**src/rtl/add_resp_pipe.sv**
```systemverilog
// rtl/add_resp_pipe.sv - two-operand adder with one stage register and credit-guarded result FIFO
//
// Purpose:
//   Accepts operand pairs on a valid/ready input, registers them in a single
//   stage (s1), and writes {sum, carry, overflow} into a small result FIFO.
//   Results leave through a valid/ready output in acceptance order.
//
// Ports:
//   clk        rising-edge clock
//   rst        synchronous active-high reset
//   in_valid   operand transaction valid
//   in_ready   block can accept an operand transaction
//   in_a/in_b  operands, DATA_WIDTH bits each
//   out_valid  FIFO head holds a result
//   out_ready  consumer accepts the head result
//   out_sum    (a+b) mod 2^DATA_WIDTH
//   out_carry  unsigned carry-out
//   out_ovf    two's-complement signed overflow
//   occupancy  FIFO entry count (stage register not included)
//   txn_count  completed output handshakes, wrapping

module add_resp_pipe #(
    parameter int DATA_WIDTH = 8,
    parameter int FIFO_DEPTH = 4,
    parameter int CNT_WIDTH  = 16
) (
    input  logic                          clk,
    input  logic                          rst,
    input  logic                          in_valid,
    output logic                          in_ready,
    input  logic [DATA_WIDTH-1:0]         in_a,
    input  logic [DATA_WIDTH-1:0]         in_b,
    output logic                          out_valid,
    input  logic                          out_ready,
    output logic [DATA_WIDTH-1:0]         out_sum,
    output logic                          out_carry,
    output logic                          out_ovf,
    output logic [$clog2(FIFO_DEPTH):0]   occupancy,
    output logic [CNT_WIDTH-1:0]          txn_count
);

    localparam int AW = $clog2(FIFO_DEPTH);
    localparam int OW = AW + 1;
    localparam int WW = DATA_WIDTH + 2;
    localparam logic [OW:0] DEPTH_L = (OW+1)'(FIFO_DEPTH);

    // Stage register
    logic                  r_s1_valid;
    logic [DATA_WIDTH-1:0] r_s1_a;
    logic [DATA_WIDTH-1:0] r_s1_b;

    // Result FIFO: word = {ovf, carry, sum}
    logic [WW-1:0]         r_mem [FIFO_DEPTH];
    logic [AW-1:0]         r_wr_ptr;
    logic [AW-1:0]         r_rd_ptr;
    logic [OW-1:0]         r_occ;
    logic [CNT_WIDTH-1:0]  r_txn;

    logic [DATA_WIDTH:0]   w_full_sum;
    logic                  w_ovf;
    logic [WW-1:0]         w_wr_word;
    logic [WW-1:0]         w_head;
    logic [OW:0]           w_used;
    logic                  w_accept;
    logic                  w_push;
    logic                  w_pop;
    logic                  w_nonempty;

    assign w_full_sum = {1'b0, r_s1_a} + {1'b0, r_s1_b};
    // Signed overflow: operands share a sign that the truncated sum does not.
    assign w_ovf      = (r_s1_a[DATA_WIDTH-1] == r_s1_b[DATA_WIDTH-1]) &&
                        (w_full_sum[DATA_WIDTH-1] != r_s1_a[DATA_WIDTH-1]);
    assign w_wr_word  = {w_ovf, w_full_sum};

    // Credits count the stage register as well as the FIFO, so whatever sits
    // in s1 always has a free slot waiting for it and s1 never stalls. Only
    // registered state feeds in_ready; a pop frees its credit one cycle later.
    assign w_used     = {1'b0, r_occ} + {{OW{1'b0}}, r_s1_valid};
    assign in_ready   = (w_used < DEPTH_L);

    assign w_nonempty = (r_occ != '0);
    assign w_accept   = in_valid && in_ready;
    assign w_push     = r_s1_valid;
    assign w_pop      = w_nonempty && out_ready;

    assign w_head     = r_mem[r_rd_ptr];
    assign out_valid  = w_nonempty;
    // Outputs read as zero when empty so stale entries are never visible.
    assign out_sum    = w_nonempty ? w_head[DATA_WIDTH-1:0] : '0;
    assign out_carry  = w_nonempty ? w_head[DATA_WIDTH]     : 1'b0;
    assign out_ovf    = w_nonempty ? w_head[DATA_WIDTH+1]   : 1'b0;
    assign occupancy  = r_occ;
    assign txn_count  = r_txn;

    always_ff @(posedge clk) begin
        if (rst) begin
            r_s1_valid <= 1'b0;
            r_s1_a     <= '0;
            r_s1_b     <= '0;
        end else begin
            r_s1_valid <= w_accept;
            if (w_accept) begin
                r_s1_a <= in_a;
                r_s1_b <= in_b;
            end
        end
    end

    // Storage array carries no reset; visibility is governed by occupancy.
    always_ff @(posedge clk) begin
        if (!rst && w_push) begin
            r_mem[r_wr_ptr] <= w_wr_word;
        end
    end

    always_ff @(posedge clk) begin
        if (rst) begin
            r_wr_ptr <= '0;
            r_rd_ptr <= '0;
            r_occ    <= '0;
            r_txn    <= '0;
        end else begin
            if (w_push) begin
                r_wr_ptr <= r_wr_ptr + AW'(1);
            end
            if (w_pop) begin
                r_rd_ptr <= r_rd_ptr + AW'(1);
                r_txn    <= r_txn + CNT_WIDTH'(1);
            end
            case ({w_push, w_pop})
                2'b10:   r_occ <= r_occ + OW'(1);
                2'b01:   r_occ <= r_occ - OW'(1);
                default: r_occ <= r_occ;
            endcase
        end
    end

endmodule

```
**config.mk**
```make
export PLATFORM = ihp-sg13g2
export DESIGN_NAME = add_resp_pipe
export DESIGN_NICKNAME = d
export VERILOG_FILES = /design/src/rtl/add_resp_pipe.sv
export SDC_FILE = /design/constraint.sdc
export NUM_CORES = 1
export LEC_CHECK = 0
export BUFFER_PORTS_ARGS = -buffer_cell sg13g2_buf_2
export CORE_MARGIN = 20
export CORE_UTILIZATION = 25
export CTS_BUF_LIST = sg13g2_buf_8
export DETAILED_ROUTE_END_ITERATION = 7
export GPL_ROUTABILITY_DRIVEN = 0
export HOLD_SLACK_MARGIN = 0.02
export PLACE_DENSITY = 0.41
export SETUP_SLACK_MARGIN = 0.3
export SYNTH_ARGS = -nofsm -noshare
export SYNTH_HDL_FRONTEND = slang
export SYNTH_SLANG_ARGS = --single-unit
```
**constraint.sdc**
```tcl
create_clock -name clk -period 2.45 [get_ports clk]
set_input_delay 0.245 -clock clk [delete_from_list [all_inputs] [get_ports clk]]
set_output_delay 0.245 -clock clk [all_outputs]
set_load 0.02 [all_outputs]
```
==> results.yml, run 1 <==
status:
  outcome: "finished with violations"
  violations: "fanout limit"
detailed_routing:
  drt_iter0_markers: 138
  route.metal3.wl_um: 6430
  metal4_length_um: 91
  num_vias: 3137
  ant_nets: 0
  wl_um: 13800
  wl_per_cell_um: 23.5
  drc: 0
  via_per_inst: 5.34
  wl_metal2_um: 7290
  top_layer: "Metal4"
  firstDrtPassIters: 4
setup_path:
  cp_cell_sequence: "buf_1 > mux4_1 > and2_1 > buf_2"
  r2r_slack_ps: 820
  slowest_delay_ps: 410
  end_kind: "output pin"
  crit_family: "flip-flops"
  r2r_start: "occupancy[0]$_SDFFE_PP0P_"
  slowest_stage: "dfrbpq_1"
  arrival_ps: 1410
  critPathKind: "flip-flop to output pin"
  cp.required_ps: 2200
  critPathLaunchType: "flip-flop"
  path_buf_inv: 2
  r2r_end: "txn_count[15]$_SDFFE_PP0P_"
  crit_fanout: 7
  r2r_cells: 6
floorplan:
  ios: 51
  die-height_um: 213
  initial_utilization_pct: 25.6
  core.rowCount: 45
  taps: 0
  core_area_um2: 29400
  dieArea_um2: 45500
  die_x_um: 213
cells_and_area:
  layout-drive-gt1-share_pct: 11.9
  final_cell_mix: "nand2_1, dfrbpq_1, tiehi"
  syn_to_final_growth_pct: 19.2
  diodes: 0
  fill_cells: 1996
  nNetsFinal: 595
clocking:
  clockRootBuffer: "buf_8"
  clk_path_buf_depth: 2
  path_clk_slew_ps: 30
  cts.sinks: 82
  cts_resized: 0
  h-tree-depth: 4
  clk_latency_ps: 230
  cts_tree: "done"
  cts_hold_buf: 0
  cts_setup_buffers: 0
  cts_made_buffers: 17
sta:
  post-route-period-util_pct: 67.6
  hold_violations: 0
  max_freq_ghz: 0.603
  finalWorstSetupSlack_ps: 793
  drv_fanout: 1
  setup_viol: 0
  rsz0062_at_grt: "no"
  fin_setup_tns_ps: 0
  fin_crit_ps: 1660
  worstMarginPinSlew_ps: 403
  timing.slew.headroom_pct: 83.9
  slew_viol_final: 0
  clock_skew_ps: 6.72
placed_design:
  io_buffer_count: 50
  dp_hpwl_um: 10700
  dpl_worst_slack_ps: 798
min_path:
  min_from: "in_b[4]"
  min_path_type: "input port to flip-flop"
  worstHoldEndpoint: "r_s1_b[4]$_SDFFE_PP0P_"
  hold_depth: 3
global_routing:
  gr-total-overflow: 0
  grt_pass1_wl_um: 21700
  grt_pass1_vias: 3326
  grt_max_degree: 17
  track_usage_pct: 4.31
  antenna_found_initial: 0
synth:
  ys.flop_type: "dfrbpq_1"
  synth_seq_cells: 82
  postSynthCellCount: 432
  synth-seq-area-share_pct: 53.5
  syn_area_um2: 7510
  synth_area_per_cell_um2: 17.4
  ys_warn_count: 1
  synth_cell_types: 27
power:
  max-vdd-ir-drop_v: 0.00238
  power_leakage_nw: 1300
  p_per_area_nw_per_um2: 385
flow_run:
  maxCapViolCount: 0
## state kept, by name (all words and copies together) (netlist names), named ones only
name,count
r_wr_ptr,2
r_s1_valid,1
occupancy,3
r_s1_b,8
txn_count,16
r_s1_a,8
r_mem,40
r_rd_ptr,2
## synthesized netlist by cell type, types with 6 or more instances
master / n / area share (%)
a21oi_1: 23 / 2.8
a22oi_1: 8 / 1.2
and2_1: 16 / 1.9
buf_1: 24 / 2.3
buf_2: 6 / 0.72
dfrbpq_1: 82 / 53
inv_1: 11 / 0.80
mux4_1: 10 / 5.1
nand2_1: 82 / 7.9
nand3_1: 14 / 1.7
nand4_1: 19 / 2.8
nor2_1: 40 / 3.9
o21ai_1: 35 / 4.2
xnor2_1: 21 / 4.1
xor2_1: 17 / 3.3
## worst max path at each step
stage / end / from / cells after the start / slack (ps)
5_1_grt: txn_count[12]$_SDFFE_PP0P_ / occupancy[0]$_SDFFE_PP0P_ / 6 / 650
3_3_place_gp: txn_count[15]$_SDFFE_PP0P_ / occupancy[0]$_SDFFE_PP0P_ / 6 / 830
3_5_place_dp: txn_count[15]$_SDFFE_PP0P_ / occupancy[0]$_SDFFE_PP0P_ / 6 / 800
2_1_floorplan: txn_count[12]$_SDFFE_PP0P_ / occupancy[0]$_SDFFE_PP0P_ / 8 / 1060
6_report: out_ovf / flip-flop / 4 / 790
4_1_cts: out_ovf / flip-flop / 4 / 730
## where the power goes
part / switching (mW) / internal, mW
combinational: 0.229 / 0.242
sequential: 0.0782 / 2.00
clock: 0.376 / 0.522
## through the flow
stage / hold WS [ps] / total power, mW / util [%] / instance area [um2] / cells
after floorplan: 262 / 2.43 / - / 8100 / 513
after global placement: 273 / 2.58 / 28.8 / 8480 / 556
after detailed placement: 275 / 2.58 / 28.8 / 8480 / 556
after CTS: 162 / 3.50 / 30.5 / 8950 / 587
after global routing: 149 / 3.61 / 30.5 / 8950 / 587
final: 182 / 3.44 / 30.5 / 8950 / 587
## kinds of logic after synthesis
group | share of synthesized area [%]
xor gates and xnor gates | 7.34
muxes | 6.04
DFF | 53.5
AOI/OAI and AO/OA | 8.50
and+or+nand+nor | 20.3
other | 0.0966
buffers and inverters | 4.23
## cell type report
cell class / instances / area [um2] / share of cell area [%]
clock inverters: 14 / 76.2 / 0.851
inverters: 11 / 59.9 / 0.669
flip-flops and latches: 82 / 4020 / 44.9
repair buffers: 75 / 635 / 7.09
tie cells: 82 / 595 / 6.65
clock buffers: 17 / 401 / 4.48
multi-input cells: 306 / 3170 / 35.4
## tightest hold or removal path, delay by kind of cell
family / cells / cell delay [ps]
buffers and inverters: 1 / 60
AND/OR/NAND/NOR: 1 / 30
AO/OA/AOI/OAI: 1 / 50
## layer usage
| metal | global-route usage, % | vias to the layer above |
|---|---|---|
| Metal2 | 10.1 | 1375 |
| Metal1 | - | 1739 |
| Metal4 | 0 | 0 |
| Metal5 | 0 | - |
| Metal3 | 7.44 | 23 |
No activity file was read; power rests on OpenSTA's default activity.
==> inputs of run 2 (changes only) <==
Clock period 2.45 ns to 1.7 ns, I/O delays scaled along.
==> results.yml, run 2 (synthesis results as in run 1) <==
status:
  outcome: "finished with violations"
  violations: "fanout limit"
detailed_routing:
  wl_um: 14100
  wl_per_cell_um: 23.4
  wl_metal2_um: 7750
  drc: 0
  drt_iter0_markers: 90
  ant_nets: 0
  via_per_inst: 5.29
  route.metal3.wl_um: 6210
  num_vias: 3187
  firstDrtPassIters: 4
  metal4_length_um: 164
min_path:
  hold_depth: 3
  min_path_type: "input port to flip-flop"
placed_design:
  dp.cells: 557
  place_area_um2: 8490
  dp_hpwl_um: 11000
  io_buffer_count: 50
setup_path:
  crit_fanout: 5
  r2r_cells: 9
  critPathKind: "flip-flop to flip-flop"
  critPathLaunchType: "flip-flop"
  end_kind: "flip-flop"
  cp.required_ps: 1810
  arrival_ps: 1400
global_routing:
  gr-total-overflow: 0
  antenna_found_initial: 0
  grt_pass1_wl_um: 21700
  track_usage_pct: 4.36
  grt_max_degree: 17
  grt_pass1_vias: 3306
cells_and_area:
  fin_cells: 603
  top_register: "r_mem"
  syn_to_final_growth_pct: 21.4
  final_cell_mix: "nand2_1, tiehi, dfrbpq_1"
  largest_register_ffs: 40
  nNetsFinal: 611
  diodes: 0
  layout-drive-gt1-share_pct: 13.8
  final_area_um2: 9120
sta:
  drv_fanout: 1
  worstMarginPinSlew_ps: 263
  max_freq_ghz: 0.773
  setup_viol: 0
  post-route-period-util_pct: 76.1
  clock_skew_ps: 8.71
  hold_violations: 0
  rsz0062_at_grt: "no"
  fin_crit_ps: 1290
  timing.slew.headroom_pct: 89.5
  slew_viol_final: 0
  fin_setup_tns_ps: 0
floorplan:
  core.rowCount: 45
  core_area_um2: 29400
  die-height_um: 213
  taps: 0
  initial_utilization_pct: 25.6
  ios: 51
  dieArea_um2: 45500
  die_x_um: 213
power:
  internal_power_mw: 4.01
  netSwitchingPower_uw: 986
  pwr-share-seq_pct: 59.6
  max-vdd-ir-drop_v: 0.0102
  p_clk_share_pct: 25.7
  power_switching_share_pct: 19.8
  power_leakage_nw: 1290
  combPwrFrac_pct: 14.7
  p_per_area_nw_per_um2: 548
clocking:
  clockRootBuffer: "buf_8"
  h-tree-depth: 4
  clk_latency_ps: 230
  cts_tree: "done"
  cts_hold_buf: 0
  clk_path_buf_depth: 2
  cts_made_buffers: 17
  path_clk_slew_ps: 30
  cts.sinks: 82
flow_run:
  maxCapViolCount: 0
[run 2: cell types whose count changed in the layout (fill, tap and decap cells not counted), moves of 3 or more]
cell	change
buf_2	+6
buf_1	+8
dfrbpq_1	-3
dfrbpq_2	+3
[run 2: repair_timing]
| action | CTS | global route |
|---|---|---|
| setup endpoints to repair | 22 | 35 |
| pin swaps | 4 | 5 |
| gates resized for setup | 1 | 6 |
| hold endpoints to repair | 0 | 0 |
| setup buffers | 5 | 10 |
[run 2: layout make-up]
cell class                 count  area, um2
clock buffer                  17        401
clock inverter                14       76.2
fill                        1992      20300
inverter                      11       59.9
multi-input combinational    306       3180
sequential                    82       4020
tie                           82        595
timing repair buffer          91        786
[run 2: worst paths after layout]
kind	slack [ps]	start	to
worst max-delay path	410	r_s1_a[0]$_SDFFE_PP0P_	r_mem[3][9]$_DFFE_PP_
worst min register to register	280	r_mem[2][6]$_DFFE_PP_	r_mem[2][6]$_DFFE_PP_
worst min-delay path	100	in_a[1]	r_s1_a[1]$_SDFFE_PP0P_
worst max register to register	410	r_s1_a[0]$_SDFFE_PP0P_	r_mem[3][9]$_DFFE_PP_
[run 2: stage by stage]
stage / utilization, % / total power [mW] / setup slack [ps] / hold slack (ps)
4_1_cts: 30.7 / 5.04 / 316 / 85.0
3_3_place_gp: 28.9 / 3.71 / 223 / 273
6_report: 31.0 / 4.99 / 406 / 104
5_1_grt: 31.0 / 5.21 / 307 / 77.7
3_5_place_dp: 28.9 / 3.72 / 168 / 277
2_1_floorplan: - / 3.51 / 309 / 262
[run 2: worst max-delay path: stages (launching register included)]
cell,delay [ps]
dfrbpq_1,200
a22oi_1,130
o21ai_1,90
buf_2,110
buf_1,70
o21ai_1,80
a21o_2,160
buf_1,140
nand4_1,130
nand3_1,60
[run 2: metal layers]
layer	global-route usage, %	part of all wire [%]	vias up
Metal4	0.0196	1.2	0
Metal1	-	-	1781
Metal3	6.99	44	28
Metal5	0	0	-
Metal2	10.9	55	1378
[run 2: power by group through the flow]
stage	Combinational [mW]	Sequential, mW	Clock (mW)
finish	0.735	2.98	1.28
global route	0.821	3.00	1.40
CTS	0.726	2.98	1.33
detailed placement	0.719	3.00	0
global placement	0.719	2.99	0
floorplan	0.530	2.97	0
==> inputs of run 3 (changes only) <==
Clock period 1.7 ns to 1.2 ns, I/O delays scaled along.
==> results.yml, run 3 (synthesis results as in run 1) <==
cells_and_area:
  final_common_cell: "tiehi"
  top_register: "r_mem"
  diodes: 0
  fin_cells: 662
  largest_register_ffs: 40
  syn_to_final_growth_pct: 42.8
  layout-drive-gt1-share_pct: 31.6
  final_cell_mix: "tiehi, dfrbpq_1, buf_1"
  fin_util_pct: 36.5
  nNetsFinal: 670
  final_area_um2: 10700
floorplan:
  core_area_um2: 29400
  dieArea_um2: 45500
  core.rowCount: 45
  ios: 51
  die-height_um: 213
  initial_utilization_pct: 25.6
  die_x_um: 213
  taps: 0
clocking:
  path_clk_slew_ps: 30
  h-tree-depth: 4
  cts_hold_buf: 0
  clk_path_buf_depth: 2
  clockRootBuffer: "buf_8"
  cts_tree: "done"
  cts_made_buffers: 17
  cts.sinks: 82
  clk_latency_ps: 230
sta:
  finalWorstSetupSlack_ps: -5.99
  max_freq_ghz: 0.829
  slew_viol_final: 0
  fin_setup_tns_ps: -7.66
  fin_crit_ps: 1210
  worstMarginPinSlew_ps: 286
  timing.slew.headroom_pct: 88.6
  clock_skew_ps: 4.10
  post-route-period-util_pct: 100
  timing.hold.ws_ps: 62.1
  rsz0062_at_grt: "yes"
  hold_violations: 0
  drv_fanout: 1
  setup_viol: 2
setup_path:
  cp.required_ps: 1310
  critPathKind: "flip-flop to flip-flop"
  arrival_ps: 1320
  crit_fanout: 7
  slowest_delay_ps: 180
  r2r_slack_ps: -6
  cp_cell_sequence: "and2_2 > nand4_1 > buf_2 > nor4_2 > buf_2 > nand4_1 > xor2_1 > nor2_2"
  end_kind: "flip-flop"
  critPathLaunchType: "flip-flop"
  slowest_stage: "dfrbpq_1"
power:
  internal_power_mw: 6.28
  max-vdd-ir-drop_v: 0.00884
  power_leakage_nw: 1230
  power_switching_share_pct: 20.1
  p_clk_share_pct: 23.5
  pwr-share-seq_pct: 53.6
  p_per_area_nw_per_um2: 733
  combPwrFrac_pct: 22.9
  netSwitchingPower_mw: 1.58
  design_power_total_mw: 7.86
placed_design:
  dp.cells: 586
  place_area_um2: 8870
  dpl_worst_slack_ps: -42.5
  dp_hpwl_um: 11300
  io_buffer_count: 50
status:
  violations: "fanout limit, setup timing"
  outcome: "finished with violations"
detailed_routing:
  num_vias: 3424
  wl_per_cell_um: 22.7
  via_per_inst: 5.17
  drc: 0
  wl_um: 15000
  firstDrtPassIters: 4
  ant_nets: 0
  drt_iter0_markers: 82
global_routing:
  grt_pass1_vias: 3665
  gr-total-overflow: 0
  track_usage_pct: 4.61
  grt_max_degree: 17
  grt_pass1_wl_um: 23400
  antenna_found_initial: 0
flow_run:
  maxCapViolCount: 0
min_path:
  min_path_type: "input port to flip-flop"
==> run 3: cell count changes in the layout (fill, tap and decap cells not counted), sizes merged <==
cell  before  now
buf      108  167
==> run 3: worst max-delay path: cells and delay by family (launching register included) <==
kind / cells / cell delay, ps
buffers and inverters: 2 / 250
and+or+nand+nor: 5 / 520
xor gates and xnor gates: 1 / 130
DFF: 1 / 180
==> run 3: timing repair <==
action / 4_1_cts / 5_1_grt
endpoints found under the setup margin: 87 / 92
gates cloned: 0 / 0
setup buffers: 38 / 7
pin swaps: 56 / 21
gates resized for setup: 109 / 38
endpoints found under the hold margin: 0 / 0
==> run 3: routing by layer <==
layer	up-vias	GRT usage [%]	wire [um]
Metal5	-	0	6
Metal4	2	0	196
Metal3	33	7.58	6710
Metal2	1492	11.3	8100
Metal1	1897	-	-
==> run 3: power groups by stage <==
stage / Combinational [mW] / Sequential [mW] / Clock, mW
after global routing: 1.94 / 4.24 / 2.00
after floorplan: 0.782 / 4.22 / 0
after CTS: 1.64 / 4.22 / 1.90
after detailed placement: 1.11 / 4.25 / 0
final: 1.80 / 4.21 / 1.85
after global placement: 1.11 / 4.25 / 0
==> run 3: layout make-up <==
class | instances | area [um2]
Clock buffer | 17 | 401
Clock inverter | 14 | 76.2
Fill cell | 1911 | 18700
Inverter | 11 | 72.6
Multi-Input combinational cell | 306 | 3490
Sequential cell | 82 | 4040
Tie cell | 82 | 595
Timing Repair Buffer | 150 | 2060
==> run 3: final timing paths <==
check / cells past startpoint / from / end
setup / recovery: 8 / txn_count[1]$_SDFFE_PP0P_ / txn_count[12]$_SDFFE_PP0P_
hold / removal: 3 / in_b[3] / r_s1_b[3]$_SDFFE_PP0P_
setup reg to reg: 8 / txn_count[1]$_SDFFE_PP0P_ / txn_count[12]$_SDFFE_PP0P_
hold reg to reg: 2 / r_mem[1][0]$_DFFE_PP_ / r_mem[1][0]$_DFFE_PP_
